$ cat src/rtl/dmem_access_ctrl_if.sv
// Handshaked data-memory port between dmem_access_ctrl (master) and the data memory (slave).
interface dmem_access_ctrl_if;
  logic        mem_req;
  logic        mem_we;
  logic [3:0]  mem_be;
  logic [31:0] mem_addr;
  logic [31:0] mem_wdata;
  logic        mem_ack;
  logic [31:0] mem_rdata;

  modport master (
    output mem_req, mem_we, mem_be, mem_addr, mem_wdata,
    input  mem_ack, mem_rdata
  );

  modport slave (
    input  mem_req, mem_we, mem_be, mem_addr, mem_wdata,
    output mem_ack, mem_rdata
  );
endinterface

$ cat src/rtl/dmem_access_ctrl.sv
// Multi-cycle load/store sequencer (IDLE -> REQ -> DONE) in front of a variable-latency data memory.
// Optional macro MISALIGN_TRAP_EN: misaligned accesses skip the memory and raise a one-cycle misalign pulse.
module dmem_access_ctrl #(
  parameter int TIMEOUT_CYCLES = 16
) (
  input  logic        clk,
  input  logic        rst,
  input  logic [5:0]  op,
  input  logic [31:0] addr,
  input  logic [31:0] st_data,
  output logic        stall,
  output logic [31:0] ld_data,
  output logic        ld_we,
  output logic        bus_err,
`ifdef MISALIGN_TRAP_EN
  output logic        misalign,
`endif
  dmem_access_ctrl_if.master mem
);

  localparam logic [5:0] OP_LB  = 6'b010000;
  localparam logic [5:0] OP_LH  = 6'b010001;
  localparam logic [5:0] OP_LW  = 6'b010010;
  localparam logic [5:0] OP_LBU = 6'b010100;
  localparam logic [5:0] OP_LHU = 6'b010101;
  localparam logic [5:0] OP_SB  = 6'b110000;
  localparam logic [5:0] OP_SH  = 6'b110001;
  localparam logic [5:0] OP_SW  = 6'b110010;

  localparam int CNT_W = (TIMEOUT_CYCLES > 1) ? $clog2(TIMEOUT_CYCLES) : 1;

  typedef enum logic [1:0] {S_IDLE, S_REQ, S_DONE} state_t;

  state_t           state, state_nxt;
  logic [5:0]       op_q;
  logic [1:0]       addr_lo_q;
  logic [31:0]      rdata_q;
  logic             abort_q;
  logic [CNT_W-1:0] cnt;
  logic             timeout_hit;
`ifdef MISALIGN_TRAP_EN
  logic             mis_now;
  logic             mis_q;
`endif

  function automatic logic is_mem_op(input logic [5:0] o);
    return o inside {OP_LB, OP_LH, OP_LW, OP_LBU, OP_LHU, OP_SB, OP_SH, OP_SW};
  endfunction

  function automatic logic is_load_op(input logic [5:0] o);
    return o inside {OP_LB, OP_LH, OP_LW, OP_LBU, OP_LHU};
  endfunction

  // Access size lives in op[1:0] for both loads and stores: 00 byte, 01 half, 10 word.
  function automatic logic [3:0] byte_en(input logic [5:0] o, input logic [1:0] lo);
    case (o[1:0])
      2'b00:   return 4'b0001 << lo;
      2'b01:   return lo[1] ? 4'b1100 : 4'b0011;
      default: return 4'b1111;
    endcase
  endfunction

  function automatic logic [31:0] store_lanes(input logic [5:0] o, input logic [31:0] d);
    case (o[1:0])
      2'b00:   return {4{d[7:0]}};
      2'b01:   return {2{d[15:0]}};
      default: return d;
    endcase
  endfunction

  function automatic logic [31:0] format_load(input logic [5:0] o, input logic [1:0] lo,
                                              input logic [31:0] w);
    logic [7:0]  b;
    logic [15:0] h;
    b = 8'(w >> {lo, 3'b000});
    h = lo[1] ? w[31:16] : w[15:0];
    case (o)
      OP_LB:   return {{24{b[7]}}, b};
      OP_LBU:  return {24'h0, b};
      OP_LH:   return {{16{h[15]}}, h};
      OP_LHU:  return {16'h0, h};
      default: return w;
    endcase
  endfunction

`ifdef MISALIGN_TRAP_EN
  assign mis_now = ((op[1:0] == 2'b01) && addr[0]) ||
                   ((op[1:0] == 2'b10) && (addr[1:0] != 2'b00));
`endif

  assign timeout_hit = (TIMEOUT_CYCLES > 0) && (cnt == CNT_W'(TIMEOUT_CYCLES - 1));

  always_ff @(posedge clk or posedge rst) begin
    if (rst) state <= S_IDLE;
    else     state <= state_nxt;
  end

  always_comb begin
    state_nxt   = state;
    stall       = 1'b0;
    mem.mem_req = 1'b0;
    ld_we       = 1'b0;
    ld_data     = 32'h0;
    bus_err     = 1'b0;
`ifdef MISALIGN_TRAP_EN
    misalign    = 1'b0;
`endif
    case (state)
      S_IDLE: begin
        stall = is_mem_op(op);
        if (is_mem_op(op)) begin
`ifdef MISALIGN_TRAP_EN
          state_nxt = mis_now ? S_DONE : S_REQ;
`else
          state_nxt = S_REQ;
`endif
        end
      end
      S_REQ: begin
        stall       = 1'b1;
        mem.mem_req = 1'b1;
        if (mem.mem_ack || timeout_hit) state_nxt = S_DONE;
      end
      S_DONE: begin
        state_nxt = S_IDLE;
        if (abort_q) begin
          bus_err = 1'b1;
`ifdef MISALIGN_TRAP_EN
        end else if (mis_q) begin
          misalign = 1'b1;
`endif
        end else if (is_load_op(op_q)) begin
          ld_we   = 1'b1;
          ld_data = format_load(op_q, addr_lo_q, rdata_q);
        end
      end
      default: state_nxt = S_IDLE;
    endcase
  end

  // Request fields are frozen when the op is accepted so REQ ignores the (possibly changing) core inputs.
  always_ff @(posedge clk or posedge rst) begin
    if (rst) begin
      op_q          <= 6'h0;
      addr_lo_q     <= 2'b00;
      rdata_q       <= 32'h0;
      abort_q       <= 1'b0;
      cnt           <= '0;
      mem.mem_we    <= 1'b0;
      mem.mem_be    <= 4'h0;
      mem.mem_addr  <= 32'h0;
      mem.mem_wdata <= 32'h0;
`ifdef MISALIGN_TRAP_EN
      mis_q         <= 1'b0;
`endif
    end else begin
      case (state)
        S_IDLE: begin
          if (is_mem_op(op)) begin
            op_q          <= op;
            addr_lo_q     <= addr[1:0];
            abort_q       <= 1'b0;
            cnt           <= '0;
            mem.mem_we    <= !is_load_op(op);
            mem.mem_be    <= byte_en(op, addr[1:0]);
            mem.mem_addr  <= {addr[31:2], 2'b00};
            mem.mem_wdata <= store_lanes(op, st_data);
`ifdef MISALIGN_TRAP_EN
            mis_q         <= mis_now;
`endif
          end
        end
        S_REQ: begin
          if (mem.mem_ack) begin
            rdata_q <= mem.mem_rdata;
          end else begin
            cnt <= cnt + CNT_W'(1);
            if (timeout_hit) abort_q <= 1'b1;
          end
        end
        default: ;
      endcase
    end
  end

endmodule
$ cat src/flat_wrapper.sv
// flat-port wrapper written by rule: the top's interface ports become plain ports
module dmem_access_ctrl_flat 
#(
  parameter int TIMEOUT_CYCLES = 16
)
  (clk, rst, op, addr, st_data, stall, ld_data, ld_we, bus_err, mem_mem_req, mem_mem_we, mem_mem_be, mem_mem_addr, mem_mem_wdata, mem_mem_ack, mem_mem_rdata);
  dmem_access_ctrl_if mem_i ();
  input  logic clk;
  input  logic rst;
  input  logic [5:0] op;
  input  logic [31:0] addr;
  input  logic [31:0] st_data;
  output logic stall;
  output logic [31:0] ld_data;
  output logic ld_we;
  output logic bus_err;
  output wire logic [$bits(mem_i.mem_req)-1:0] mem_mem_req;
  output wire logic [$bits(mem_i.mem_we)-1:0] mem_mem_we;
  output wire logic [$bits(mem_i.mem_be)-1:0] mem_mem_be;
  output wire logic [$bits(mem_i.mem_addr)-1:0] mem_mem_addr;
  output wire logic [$bits(mem_i.mem_wdata)-1:0] mem_mem_wdata;
  input wire logic [$bits(mem_i.mem_ack)-1:0] mem_mem_ack;
  input wire logic [$bits(mem_i.mem_rdata)-1:0] mem_mem_rdata;
  assign mem_mem_req = mem_i.mem_req;
  assign mem_mem_we = mem_i.mem_we;
  assign mem_mem_be = mem_i.mem_be;
  assign mem_mem_addr = mem_i.mem_addr;
  assign mem_mem_wdata = mem_i.mem_wdata;
  assign mem_i.mem_ack = mem_mem_ack;
  assign mem_i.mem_rdata = mem_mem_rdata;
  dmem_access_ctrl #(.TIMEOUT_CYCLES(TIMEOUT_CYCLES)) u_core (.clk(clk), .rst(rst), .op(op), .addr(addr), .st_data(st_data), .stall(stall), .ld_data(ld_data), .ld_we(ld_we), .bus_err(bus_err), .mem(mem_i));
endmodule
$ cat config.mk
export PLATFORM = asap7
export DESIGN_NAME = dmem_access_ctrl_flat
export DESIGN_NICKNAME = d
export VERILOG_FILES = /design/src/rtl/dmem_access_ctrl_if.sv /design/src/rtl/dmem_access_ctrl.sv /design/src/flat_wrapper.sv
export SDC_FILE = /design/constraint.sdc
export NUM_CORES = 1
export LEC_CHECK = 0
export ABC_AREA = 1
export BUFFER_PORTS_ARGS = -buffer_cell BUFx4_ASAP7_75t_R
export CELL_PAD_IN_SITES_DETAIL_PLACEMENT = 1
export CELL_PAD_IN_SITES_GLOBAL_PLACEMENT = 1
export CORE_MARGIN = 3
export CORE_UTILIZATION = 45
export CORNER = WC
export CTS_CLUSTER_SIZE = 10
export DETAILED_ROUTE_END_ITERATION = 10
export PLACE_DENSITY_LB_ADDON = 0.2
export SYNTH_ARGS = -nofsm -noshare
export SYNTH_HDL_FRONTEND = slang
export SYNTH_SLANG_ARGS = --single-unit
$ cat constraint.sdc
# times in ps, capacitances in fF
create_clock -name clk -period 1540 [get_ports clk]
set_clock_uncertainty 20 [all_clocks]
set_input_delay 231 -clock clk [delete_from_list [all_inputs] [get_ports clk]]
set_output_delay 231 -clock clk [all_outputs]
set_load 1 [all_outputs]
$ cat asap7_excerpts/config.mk
# Excerpt of asap7/config.mk
# A value set with ?= is a default, which the design's own settings replace.
export DONT_USE_CELLS          = *x1p*_ASAP7* *xp*_ASAP7*
export DONT_USE_CELLS          += SDF* ICG*
export MIN_ROUTING_LAYER       ?= M2
export MIN_CLK_ROUTING_LAYER   ?= M4
export MAX_ROUTING_LAYER       ?= M7
$ cat asap7_excerpts/tech.lef
# Excerpt of asap7/lef/asap7_tech_1x_201209.lef
LAYER M1
  TYPE ROUTING ;
  DIRECTION VERTICAL ;
  PITCH 0.036 ;
  WIDTH 0.018 ;
END M1
LAYER M2
  TYPE ROUTING ;
  DIRECTION HORIZONTAL ;
  WIDTH 0.018 ;
  PITCH 0.045 0.036 ;
END M2
LAYER M3
  TYPE ROUTING ;
  DIRECTION VERTICAL ;
  PITCH 0.036 ;
  WIDTH 0.018 ;
END M3
LAYER M4
  TYPE ROUTING ;
  DIRECTION HORIZONTAL ;
  PITCH 0.048 ;
  WIDTH 0.024 ;
END M4
LAYER M5
  TYPE ROUTING ;
  DIRECTION VERTICAL ;
  PITCH 0.048 ;
  WIDTH 0.024 ;
END M5
LAYER M6
  TYPE ROUTING ;
  DIRECTION HORIZONTAL ;
  PITCH 0.064 ;
  WIDTH 0.032 ;
END M6
LAYER M7
  TYPE ROUTING ;
  DIRECTION VERTICAL ;
  PITCH 0.064 ;
  WIDTH 0.032 ;
  TYPE ROUTING ;
  DIRECTION VERTICAL ;
END M7
# Excerpt of asap7/lef/asap7sc7p5t_28_R_1x_220121a.lef
SITE asap7sc7p5t
  CLASS CORE ;
  SIZE 0.054 BY 0.270 ;
END asap7sc7p5t
$ cat asap7_excerpts/setRC.tcl
# Excerpt of asap7/setRC.tcl
# kohm/um and fF/um, for estimates until the routed wires are extracted.
set_layer_rc -layer M2 -resistance 4.62311E-02 -capacitance 1.84542E-01
set_layer_rc -layer M3 -resistance 3.63251E-02 -capacitance 1.53955E-01
set_layer_rc -layer M4 -resistance 2.03083E-02 -capacitance 1.89434E-01
set_layer_rc -layer M5 -resistance 1.93005E-02 -capacitance 1.71593E-01
set_layer_rc -layer M6 -resistance 1.18619E-02 -capacitance 1.76146E-01
set_layer_rc -layer M7 -resistance 1.25311E-02 -capacitance 1.47030E-01
set_wire_rc -signal -resistance 3.23151E-02 -capacitance 1.73323E-01
set_wire_rc -clock -resistance 5.13971E-02 -capacitance 1.44549E-01
$ cat asap7_excerpts/cells.lib
/* Parts of the Liberty data used for synthesis and timing (excerpt, values as in the source).
   Cells: for some kinds of gate, the type with the most instances after synthesis of run 1. It also
   covers part of the worst setup path after layout of run 1. Some of that path's arcs have their
   delay table, with only the index points near the path's slews and loads. The other tables are
   samples, cut to their first index points. All files have the units and conditions of the first.
   Other cells, attributes and tables are omitted. */
/* asap7/lib/NLDM/asap7sc7p5t_AO_RVT_SS_nldm_211120.lib.gz */
library (asap7sc7p5t_AO_RVT_SS_nldm_211120) {
  delay_model : table_lookup;
  capacitive_load_unit (1,ff);
  leakage_power_unit : "1pW";
  time_unit : "1ps";
  voltage_unit : "1V";
  input_threshold_pct_fall : 50;
  input_threshold_pct_rise : 50;
  nom_temperature : 100;
  nom_voltage : 0.63;
  output_threshold_pct_fall : 50;
  output_threshold_pct_rise : 50;
  slew_lower_threshold_pct_fall : 10;
  slew_lower_threshold_pct_rise : 10;
  slew_upper_threshold_pct_fall : 90;
  slew_upper_threshold_pct_rise : 90;
  operating_conditions (PVT_0P63V_100C) {
    process : 1;
    temperature : 100;
    voltage : 0.63;
  }
  lu_table_template (delay_template_7x7_x1) {
    variable_1 : input_net_transition;
    variable_2 : total_output_net_capacitance;
  }
  cell (AO21x1_ASAP7_75t_R) {
    area : 0.08748;
    leakage_power () {
      value : 1595.57;
    }
    pin (Y) {
      direction : output;
      function : "(A1 * A2) + (B)";
    }
    pin (A1) {
      direction : input;
      capacitance : 0.514506;
      rise_capacitance : 0.514506;
      fall_capacitance : 0.50706;
    }
    pin (A2) {
      direction : input;
      capacitance : 0.528252;
      rise_capacitance : 0.528014;
      fall_capacitance : 0.528252;
    }
    pin (B) {
      direction : input;
      capacitance : 0.529141;
      rise_capacitance : 0.525341;
      fall_capacitance : 0.529141;
    }
  }
  cell (AOI21x1_ASAP7_75t_R) {
    area : 0.11664;
    pin (Y) {
      direction : output;
      function : "(!A1 * !B) + (!A2 * !B)";
      timing () {
        related_pin : "A2";
        timing_sense : negative_unate;
        timing_type : combinational;
        cell_fall (delay_template_7x7_x1) {
          index_1 ("160, 320");
          index_2 ("0.36, 0.72");
          values ( \
            "28.1903, 32.1549", \
            "37.0893, 42.5144" \
          );
        }
      }
    }
    pin (A1) {
      direction : input;
      capacitance : 1.02945;
      rise_capacitance : 1.02081;
      fall_capacitance : 1.02945;
    }
    pin (A2) {
      direction : input;
      capacitance : 0.885352;
      rise_capacitance : 0.885352;
      fall_capacitance : 0.883103;
    }
    pin (B) {
      direction : input;
      capacitance : 1.06635;
      rise_capacitance : 1.06635;
      fall_capacitance : 1.06424;
    }
  }
}
/* asap7/lib/NLDM/asap7sc7p5t_INVBUF_RVT_SS_nldm_220122.lib.gz */
library (asap7sc7p5t_INVBUF_RVT_SS_nldm_211120) {
  lu_table_template (delay_template_7x7_x1) {
    variable_1 : input_net_transition;
    variable_2 : total_output_net_capacitance;
  }
  cell (BUFx4_ASAP7_75t_R) {
    area : 0.10206;
    pin (Y) {
      direction : output;
      function : "A";
      timing () {
        related_pin : "A";
        timing_sense : positive_unate;
        timing_type : combinational;
        cell_fall (delay_template_7x7_x1) {
          index_1 ("40, 80, 160");
          index_2 ("2.88, 5.76, 11.52");
          values ( \
            "52.3152, 57.8161, 66.8055", \
            "66.2139, 71.813, 80.8017", \
            "86.3026, 92.5362, 102.195" \
          );
        }
      }
    }
    pin (A) {
      direction : input;
      capacitance : 0.511385;
      rise_capacitance : 0.511385;
      fall_capacitance : 0.510635;
    }
  }
  cell (INVx1_ASAP7_75t_R) {
    area : 0.04374;
    leakage_power () {
      value : 707.158;
    }
    pin (Y) {
      direction : output;
      function : "!A";
    }
    pin (A) {
      direction : input;
      capacitance : 0.578766;
      rise_capacitance : 0.578766;
      fall_capacitance : 0.578112;
    }
  }
}
/* asap7/lib/NLDM/asap7sc7p5t_SEQ_RVT_SS_nldm_220123.lib */
library (asap7sc7p5t_SEQ_RVT_SS_nldm_220123) {
  lu_table_template (delay_template_7x7) {
    variable_1 : input_net_transition;
    variable_2 : total_output_net_capacitance;
  }
  power_lut_template (passive_power_template_7x1) {
    variable_1 : input_transition_time;
  }
  cell (DFFASRHQNx1_ASAP7_75t_R) {
    area : 0.37908;
    leakage_power () {
      value : 4004.39;
    }
    pin (QN) {
      direction : output;
      function : "IQN";
      timing () {
        related_pin : "CLK";
        timing_sense : non_unate;
        timing_type : rising_edge;
        cell_fall (delay_template_7x7) {
          index_1 ("20, 40");
          index_2 ("11.52, 23.04");
          values ( \
            "162.66, 220.817", \
            "169.595, 227.733" \
          );
        }
      }
    }
    pin (CLK) {
      direction : input;
      capacitance : 0.433982;
      rise_capacitance : 0.433982;
      fall_capacitance : 0.433396;
      internal_power () {
        when : "(!D * !RESETN * !SETN * !QN)";
        rise_power (passive_power_template_7x1) {
          index_1 ("5, 10");
          values ( \
            "0.212268, 0.210696" \
          );
        }
      }
    }
    pin (D) {
      direction : input;
      capacitance : 0.527811;
      rise_capacitance : 0.527811;
      fall_capacitance : 0.521693;
    }
    pin (RESETN) {
      direction : input;
      capacitance : 0.704025;
      rise_capacitance : 0.704025;
      fall_capacitance : 0.701066;
    }
    pin (SETN) {
      direction : input;
      capacitance : 1.02641;
      rise_capacitance : 1.02641;
      fall_capacitance : 1.0259;
    }
    ff (IQN,IQNN) {
      clear : "!SETN";
      clocked_on : "CLK";
      next_state : "!D";
      preset : "!RESETN";
    }
  }
}
/* asap7/lib/NLDM/asap7sc7p5t_SIMPLE_RVT_SS_nldm_211120.lib.gz */
library (asap7sc7p5t_SIMPLE_RVT_SS_nldm_211120) {
  lu_table_template (delay_template_7x7_x1) {
    variable_1 : input_net_transition;
    variable_2 : total_output_net_capacitance;
  }
  cell (NAND2x2_ASAP7_75t_R) {
    area : 0.1458;
    pin (Y) {
      direction : output;
      function : "(!A) + (!B)";
      timing () {
        related_pin : "A";
        timing_sense : negative_unate;
        timing_type : combinational;
        cell_rise (delay_template_7x7_x1) {
          index_1 ("40, 80, 160, 320");
          index_2 ("1.44, 2.88");
          values ( \
            "26.9107, 32.4294", \
            "36.1558, 43.7543", \
            "49.1824, 59.5327", \
            "67.3829, 81.1114" \
          );
        }
      }
    }
    pin (A) {
      direction : input;
      capacitance : 1.79122;
      rise_capacitance : 1.79122;
      fall_capacitance : 1.73033;
    }
    pin (B) {
      direction : input;
      capacitance : 1.91095;
      rise_capacitance : 1.91095;
      fall_capacitance : 1.90864;
    }
  }
}
== Cells and area after synthesis of run 1, for the excerpt's cell types ==
{| class="wikitable"
|+ Instances and area
! cell type !! count !! area of all instances (um^2)
|-
| AO21x1 || 128 || 11.197
|-
| INVx1 || 118 || 5.161
|-
| DFFASRHQNx1 || 114 || 43.215
|-
| AOI21x1 || 43 || 5.016
|-
| NAND2x2 || 2 || 0.292
|-
| types not in the excerpt (26) || 307 || 29.597
|-
| total || 712 || 94.478
|}

== Slew, load and delay along the final worst setup path of run 1 ==
With extracted wires. A load is pins plus wire; the timer also models wire resistance, so a delay can differ from the table's value at that load.

* Kind: flip-flop to output port
* Clock arrival at the launching flip-flop: 119.7 ps

{| class="wikitable"
|+ Arc by arc
! cell type !! pins !! edges !! wire delay to the input (ps) !! input transition (ps) !! load capacitance (fF) !! cell delay (ps)
|-
| DFFASRHQNx1 || CLK to QN || rise to fall || 0.0 || 21.0 || 14.25 || 176.1
|-
| BUFx2 || A to Y || fall to fall || 0.5 || 173.2 || 16.57 || 107.2
|-
| NAND2x2 || A to Y || fall to rise || 2.9 || 98.4 || 0.64 || 34.6
|-
| OA21x2 || B to Y || rise to rise || 0.0 || 35.9 || 1.15 || 38.0
|-
| INVx2 || A to Y || rise to fall || 0.0 || 20.7 || 2.14 || 14.8
|-
| AND2x4 || B to Y || fall to fall || 0.1 || 15.7 || 1.16 || 28.1
|-
| AOI21x1 || B to Y || fall to rise || 0.1 || 10.8 || 17.08 || 116.2
|-
| AOI21x1 || A2 to Y || rise to fall || 9.5 || 265.1 || 0.64 || 37.8
|-
| BUFx4 || A to Y || fall to fall || 0.1 || 49.7 || 1.52 || 53.0
|}

* Data arrival time: 739.1 ps
* Required time: 1,289.0 ps
* Setup slack: 549.9 ps

==> results.cfg, run 1 <==
[clocking]
clk_latency_ps = 122
cts_buffers = 17
cts_hold_buf = 0
cts_setup_buffers = 0
clkTransAtPathRegs_ps = 21
clk_path_buf_depth = 2
numClockSinks = 114
htree_levels = 4
cts_resized = 0
cts_tree = built
cts-root-buf = BUFx4

[detailed_routing]
first_pass_iters = 4
m3_length_um = 1210
antenna_left = 0
via_per_inst = 6.42
m2_length_um = 845
routed_wl_um = 2770
wl_per_cell_um = 2.45
wl_m4_um = 450
drc_errors = 0
num_vias = 7252
drt_iter0_markers = 156

[run_status]
status = completed

[cells_and_area]
drive_gt1_frac = 0.274
finalNetCount = 1117
nFillCells = 1556
antennaDiodeCount = 0
area_growth_pct = 32.6

[setup_path]
crit_arrival_ps = 739
crit_path_start_kind = register
path_class = reg -> out
crit_required_ps = 1289
cp-end-kind = primary output
cp_max_fo = 20

[floorplan]
dieArea_um2 = 420
rows = 52
ios = 210
die-width_um = 20.5
core-area_um2 = 202
initial_utilization = 0.467
die_y_um = 20.5

[grt]
grt_start_max_net_pins = 77
grt_pass1_wl_um = 4050
gr-total-overflow = 0
grt_pass1_vias = 7006
grt.total_usage = 0.0784

[synthesis]
yosysMostFrequentCell = AO21x1
synth_largest_area_cell = DFFASRHQNx1
syn-instance-count = 712
yosys_warnings = 1
synth_flop_cell = DFFASRHQNx1
ys_types = 31
syn_area_um2 = 94.5
synth_top_area_frac = 0.457
syn_area_per_cell_um2 = 0.133
synth_top_cells_by_count = 128 x AO21x1, 118 x INVx1, 114 x DFFASRHQNx1
synthArstFlopShare = 1.00
synth_area_leaders = DFFASRHQNx1 46%, AO21x1 12%, NOR2x1 8.6%
yosys_register_bits = 114
ys_seq_area_frac = 0.457

[placement]
gp_congestion = 0.549
io_buffers = 207
dp_hpwl_um = 2230

[power]
pwr_density_cell_nw_per_um2 = 2480
vdd_ir_drop_max_mv = 1.12
p_leak_nw = 1310
power_mw = 0.311

[timing]
slew_viol_final = 0
timing.final.crit_period_ps = 990
rsz0062_at_grt = false
fin_crit_sh = 0.643
fmax_mhz = 1010
slew_headroom = 0.147
finalSetupViolCount = 0
tightest_slew_ps = 273
final_hold_viol_count = 0
fin_setup_tns_ps = 0

[worst_hold_path]
holdCritPathClass = reg -> reg

[run]
drv_cap = 0
-- layer usage --
metal  up-vias  global-route usage
M3         427               0.144
M7           -                   0
M4         155              0.0630
M2        3903               0.139
M1        2763                   -
M5           4              0.0438
M6           0                   0
-- report_power, final --
part / internal (mW) / switching [mW]
clock: 0.0436 / 0.0323
sequential: 0.0934 / 0.0163
combinational: 0.0630 / 0.0610
-- cell usage in the layout, fill, tap and decap left out, types with 8 or more instances in the layout --
master / instances
TIEHIx1: 114
AOI22x1: 13
NAND2x1: 41
BUFx4: 208
AO21x1: 128
AND2x2: 17
AND3x1: 48
INVx1: 117
BUFx10: 18
OAI21x1: 8
AOI21x1: 43
DFFASRHQNx1: 114
NOR2x1: 93
-- flip-flops by register name, summed over array words and instances, names as in the netlist --
register,count
u_core.mem.mem_be,4
u_core.state,2
u_core.addr_lo_q,2
u_core.cnt,4
u_core.mem.mem_wdata,32
u_core.op_q,6
u_core.mem.mem_addr,30
u_core.abort_q,1
u_core.rdata_q,32
u_core.mem.mem_we,1
-- cell families after synthesis --
group | synth area share
AO/OA/AOI/OAI | 0.233
XOR/XNOR | 0.00170
buffers and inverters | 0.105
flip-flops | 0.457
other | 0.000926
AND/OR/NAND/NOR | 0.201
-- per-stage QoR --
step | std cells | hold slack, ps | util | cell area, um^2 | setup slack, ps
2_1_floorplan | 826 | 66.4 | - | 99.5 | 751
3_3_place_gp | 1097 | 69.4 | 0.592 | 120 | 687
3_5_place_dp | 1097 | 71.8 | 0.592 | 120 | 677
4_1_cts | 1129 | 72.4 | 0.619 | 125 | 547
5_1_grt | 1129 | 74.7 | 0.619 | 125 | 513
6_report | 1129 | 71.2 | 0.619 | 125 | 550
-- critical path, stage by stage (launching register included) --
cell         delay, ps
DFFASRHQNx1        176
BUFx2              107
NAND2x2             35
OA21x2              38
INVx2               15
AND2x4              28
AOI21x1            116
AOI21x1             38
BUFx4               53
-- layout make-up --
cell class                 count  area (um^2)  share of cell area
clock inverter                13         1.62              0.0129
clock buffer                  19         3.78              0.0301
timing repair buffer         216         21.9               0.175
tap                          104         3.03              0.0242
tie                          116         5.07              0.0405
multi-input combinational    425         41.2               0.329
inverter                     122         5.44              0.0434
sequential                   114         43.2               0.345
-- path summary, 6_finish.rpt --
path,start,to,slack [ps],depth (start not counted)
min in group asynchronous,rst,u_core.mem.mem_addr[7],133,2
worst min register to register,u_core.op_q[4],u_core.op_q[4],71,1
worst min-delay path,u_core.op_q[4],u_core.op_q[4],71,1
worst max register to register,u_core.state[1],u_core.mem.mem_wdata[27],912,6
max in group asynchronous,rst,u_core.mem.mem_addr[26],1161,3
worst max-delay path,u_core.addr_lo_q[1],ld_data[20],550,8
Note: power is estimated with default switching activity, not from simulation.
==> run 2, diff against run 1 <==
--- a/config.mk
+++ b/config.mk
@@ -10,7 +10,7 @@
 export CELL_PAD_IN_SITES_DETAIL_PLACEMENT = 1
 export CELL_PAD_IN_SITES_GLOBAL_PLACEMENT = 1
 export CORE_MARGIN = 3
-export CORE_UTILIZATION = 45
+export CORE_UTILIZATION = 38
 export CORNER = WC
 export CTS_CLUSTER_SIZE = 10
 export DETAILED_ROUTE_END_ITERATION = 10
==> constraint.sdc (replaced) <==
# times in ps, capacitances in fF
create_clock -name clk -period 865 [get_ports clk]
set_clock_uncertainty 20 [all_clocks]
set_input_delay 129.75 -clock clk [delete_from_list [all_inputs] [get_ports clk]]
set_output_delay 129.75 -clock clk [all_outputs]
set_load 1 [all_outputs]
==> run 2 against run 1 <==
Against the previous run:
- worst hold slack worse by 46 ps
- combinational power increased by 78%
- clock power is 82% higher
- sequential power increased by 77%
- largest power group unchanged
- routed wire length is 3.9% higher
- power rose by 79%
- largest cell class unchanged
- non-clock buffer count grew 3
==> results.cfg, run 2 (synthesis gave the netlist of run 1 again) <==
[clocking]
numClockSinks = 114
cts_resized = 0
cts_buffers = 17
htree_levels = 4
clk_latency_ps = 123
cts_setup_buffers = 0
cts_tree = built
clkTransAtPathRegs_ps = 26
clk_path_buf_depth = 2
cts_hold_buf = 0
cts-root-buf = BUFx4

[setup_path]
path_class = reg -> out
crit_path_start_kind = register
crit_required_ps = 715
r2r_setup_slack_ps = 316
cp_max_fo = 33
crit_arrival_ps = 669
cp-end-kind = primary output

[cells_and_area]
antennaDiodeCount = 0
final_cell_mix = 208 x BUFx4, 128 x AO21x1, 117 x INVx1, 114 x DFFASRHQNx1, 114 x TIEHIx1
top_regs = u_core.mem.mem_wdata (32), u_core.rdata_q (32), u_core.mem.mem_addr (30)
drive_gt1_frac = 0.276
final_common_cell = BUFx4
nFillCells = 1731
finalNetCount = 1120
area_growth_pct = 33.5
layout.cells.non_filler = 1142

[detailed_routing]
drt_iter0_markers = 128
drc_errors = 0
num_vias = 7348
wl_per_cell_um = 2.52
wl_m4_um = 440
first_pass_iters = 4
antenna_left = 0
via_per_inst = 6.43
m2_length_um = 935
routed_wl_um = 2870
m3_length_um = 1250

[floorplan]
dieArea_um2 = 474
core-area_um2 = 242
ios = 210
die_y_um = 21.8
rows = 57
initial_utilization = 0.391
die-width_um = 21.8

[timing]
slew_viol_final = 0
timing.final.crit_period_ps = 819
fin_crit_sh = 0.946
fin_setup_tns_ps = 0
fmax_mhz = 1220
finalSetupViolCount = 0
tightest_slew_ps = 242
final_hold_viol_count = 0
rsz0062_at_grt = false
slew_headroom = 0.242

[run_status]
status = completed

[grt]
grt_pass1_vias = 7107
grt_start_max_net_pins = 72
gr-total-overflow = 0
grt.total_usage = 0.0722
grt_pass1_wl_um = 4250

[power]
vdd_ir_drop_max_mv = 1.74
pwr_density_cell_nw_per_um2 = 4400
p_comb_frac = 0.401
sw_frac_of_total = 0.360
p_seq_frac = 0.351
p_clk_frac = 0.248
internal_power_mw = 0.354
p_sw_mw = 0.200
p_leak_nw = 1320

[placement]
placed_cells = 1110
dp_hpwl_um = 2270
io_buffers = 207
gp_congestion = 0.553

[worst_hold_path]
holdCritPathClass = in -> reg

[run]
drv_cap = 0
-- run 2: cell count changes in the layout (fill, tap and decap cells not counted), moves of 2 or more --
cell and delta:
BUFx6f +2, BUFx3 +2, BUFx10 -2, INVx4 -2, INVx6 +5, INVx3 -2
-- run 2: stage by stage --
stage          instance area [um^2]  hold WS [ps]  utilization  worst slack (ps)  total power, mW
3_5_place_dp                    121          72.0        0.498               179            0.423
4_1_cts                         126          22.9        0.522              46.2            0.562
2_1_floorplan                  99.5          66.4            -               177            0.349
3_3_place_gp                    121          69.8        0.498               190            0.421
5_1_grt                         126          17.1        0.522              13.0            0.580
6_report                        126          24.9        0.522              46.5            0.555
-- run 2: cell type report --
cell class / instances / area [um^2] / share of cell area
clock inverters: 14 / 2.13 / 0.0169
multi-input cells: 425 / 41.2 / 0.327
repair buffers: 219 / 22.2 / 0.176
tie cells: 116 / 5.07 / 0.0402
flip-flops and latches: 114 / 43.2 / 0.343
inverters: 122 / 5.44 / 0.0431
clock buffers: 18 / 3.54 / 0.0281
well taps: 114 / 3.32 / 0.0263
-- run 2: power groups by stage --
stage | sequential (mW) | combinational [mW] | clock (mW)
floorplan | 0.191 | 0.157 | 0
global placement | 0.196 | 0.225 | 0
detailed placement | 0.197 | 0.226 | 0
CTS | 0.195 | 0.227 | 0.140
global route | 0.198 | 0.238 | 0.144
finish | 0.195 | 0.223 | 0.138
-- run 2: final timing paths --
kind                                  from                        to  cells after the start
max                         u_core.op_q[4]                ld_data[5]                      9
min                               addr[13]   u_core.mem.mem_addr[13]                      2
max reg2reg                u_core.state[1]   u_core.mem.mem_addr[11]                      6
min reg2reg                 u_core.op_q[4]            u_core.op_q[4]                      1
max in group asynchronous              rst  u_core.mem.mem_wdata[11]                      3
min in group asynchronous              rst   u_core.mem.mem_addr[17]                      2
-- run 2: per-layer routing --
| layer | global-route usage | up-vias | part of all wire |
|---|---|---|---|
| M6 | 0 | 0 | 0 |
| M2 | 0.134 | 3998 | 0.33 |
| M4 | 0.0577 | 168 | 0.15 |
| M7 | 0 | - | 0 |
| M3 | 0.128 | 407 | 0.43 |
| M1 | - | 2769 | - |
| M5 | 0.0397 | 6 | 0.086 |
-- run 2: critical path: stages, from the launching register on --
cell and delay [ps]:
DFFASRHQNx1 102, INVx1 24, NAND2x1 28, NOR2x2 28
NAND2x2 24, BUFx3 106, NOR2x1 108, NAND2x1 42
AOI21x1 22, BUFx4 50
==> run 3, diff against run 2 <==
--- a/config.mk
+++ b/config.mk
@@ -15,6 +15,7 @@
 export CTS_CLUSTER_SIZE = 10
 export DETAILED_ROUTE_END_ITERATION = 10
 export PLACE_DENSITY_LB_ADDON = 0.2
+export RECOVER_POWER = 50
 export SYNTH_ARGS = -nofsm -noshare
 export SYNTH_HDL_FRONTEND = slang
 export SYNTH_SLANG_ARGS = --single-unit
==> constraint.sdc (replaced) <==
# times in ps, capacitances in fF
create_clock -name clk -period 710 [get_ports clk]
set_clock_uncertainty 20 [all_clocks]
set_input_delay 106.5 -clock clk [delete_from_list [all_inputs] [get_ports clk]]
set_output_delay 106.5 -clock clk [all_outputs]
set_load 1 [all_outputs]
==> run 3 against run 2 <==
Against the previous run:
- the flow now finishes with violations (slew limit)
- largest cell class unchanged
- power increased by 21%
- global-route usage about the same
- sequential power increased by 21%
- via count increased by 1.6%
- combinational power increased by 24%
- die area unchanged
- non-clock buffer count increased by 31
- critical path depth unchanged
- sequential share of layout area decreased by 0.45 points
- critical endpoint is now ld_data[19]
==> results.cfg, run 3 (synthesis gave the netlist of run 1 again) <==
[setup_path]
crit_chain = INVx1 -> NAND2x1 -> NOR2x2 -> NAND2x2 -> INVx2 -> OAI21x1 -> BUFx6f -> AOI21x1 -> BUFx4
cp_top_family = buffers and inverters
cp_max_fo = 33
crit_path_start_kind = register
crit_required_ps = 584
crit_arrival_ps = 547
crit_buf_inv = 4
cp_slowest_cell = DFFASRHQNx1
cp-end-kind = primary output
cp_slowest_stage_delay_ps = 102
path_class = reg -> out

[floorplan]
dieArea_um2 = 474
ios = 210
die_y_um = 21.8
die-width_um = 21.8
core-area_um2 = 242
initial_utilization = 0.391
rows = 57

[timing]
timing.final.crit_period_ps = 673
slew_headroom = -1.06
finalSetupViolCount = 0
fin_crit_sh = 0.948
final_hold_viol_count = 0
fin_setup_tns_ps = 0
tightest_slew_ps = 659
fmax_mhz = 1490
fin_ws_ps = 36.9
rsz0062_at_grt = false
slew_viol_final = 50

[placement]
place_ws_ps = 106
io_buffers = 207
dp_hpwl_um = 2280
gp_congestion = 0.541

[power]
vdd_ir_drop_max_mv = 1.81
pwr_density_cell_nw_per_um2 = 5240
power_mw = 0.671
p_leak_nw = 1350

[clocking]
clk_path_buf_depth = 2
cts_tree = built
cts_buffers = 17
htree_levels = 4
clkTransAtPathRegs_ps = 23
clk_latency_ps = 121
cts-root-buf = BUFx4
numClockSinks = 114

[cells_and_area]
multi_input_area_um2 = 41.2
final_cell_mix = 208 x BUFx4, 128 x AO21x1, 118 x INVx1, 114 x DFFASRHQNx1, 114 x TIEHIx1
top_regs = u_core.mem.mem_wdata (32), u_core.rdata_q (32), u_core.mem.mem_addr (30)
area_growth_pct = 35.3
finalNetCount = 1151
final_common_cell = BUFx4
seqCellArea_um2 = 43.2
antennaDiodeCount = 0
nFillCells = 1764
drive_gt1_frac = 0.297

[run_status]
status = complete, but fails checks
violations = slew limit

[detailed_routing]
drc_errors = 0
antenna_left = 0
routed_wl_um = 2900
first_pass_iters = 4
via_per_inst = 6.36
drt_iter0_markers = 209
wl_per_cell_um = 2.47
num_vias = 7463

[grt]
grt.total_usage = 0.0719
grt-busiest-layer = M2
grt.m4_usage = 0.0603
grt_start_max_net_pins = 50
m2_usage = 0.129
use_m3 = 0.128
grt_pass1_vias = 7106
gr-total-overflow = 0
grt_pass1_wl_um = 4240

[worst_hold_path]
holdCritPathClass = in -> reg

[run]
drv_cap = 0
==> run 3: per-stage QoR <==
stage	cell area [um^2]	std cells	hold slack, ps	util
4_1_cts	126	1145	1.32	0.520
2_1_floorplan	99.5	826	66.4	-
3_5_place_dp	121	1113	72.0	0.500
5_1_grt	128	1173	0.132	0.529
6_report	128	1173	6.75	0.529
3_3_place_gp	121	1113	71.2	0.500
==> run 3: power by group <==
| part | internal, mW | switching, mW |
|---|---|---|
| clock | 0.0873 | 0.0709 |
| sequential | 0.203 | 0.0334 |
| combinational | 0.140 | 0.135 |
| total | 0.430 | 0.240 |
==> run 3: area by class of cell <==
class                      count  area share
clock buffer                  18      0.0269
clock inverter                14      0.0119
inverter                     122      0.0422
multi-input combinational    425       0.322
sequential                   114       0.338
tap                          114      0.0260
tie                          116      0.0397
timing repair buffer         250       0.193
==> run 3: path summary, 6_finish.rpt <==
path	cells past startpoint	slack, ps	endpoint	start
max in group asynchronous	3	155	u_core.mem.mem_wdata[19]	rst
worst max register to register	6	214	u_core.mem.mem_wdata[25]	u_core.state[1]
worst max-delay path	9	37	ld_data[19]	u_core.op_q[4]
worst min-delay path	2	7	u_core.mem.mem_wdata[0]	st_data[0]
worst min register to register	1	73	u_core.op_q[4]	u_core.op_q[4]
min in group asynchronous	2	154	u_core.mem.mem_addr[22]	rst
==> run 3: timing repair <==
action	4_1_cts	5_1_grt
setup buffers	0	1
endpoints found under the setup margin	16	17
gates resized for setup	4	2
endpoints found under the hold margin	0	27
gates cloned	0	0
hold buffers	0	27
==> run 3: layer usage <==
metal,up-vias,routed length [um]
M2,4074,936
M1,2831,-
M3,386,1260
M6,0,0
M7,-,0
M4,168,441
M5,4,260
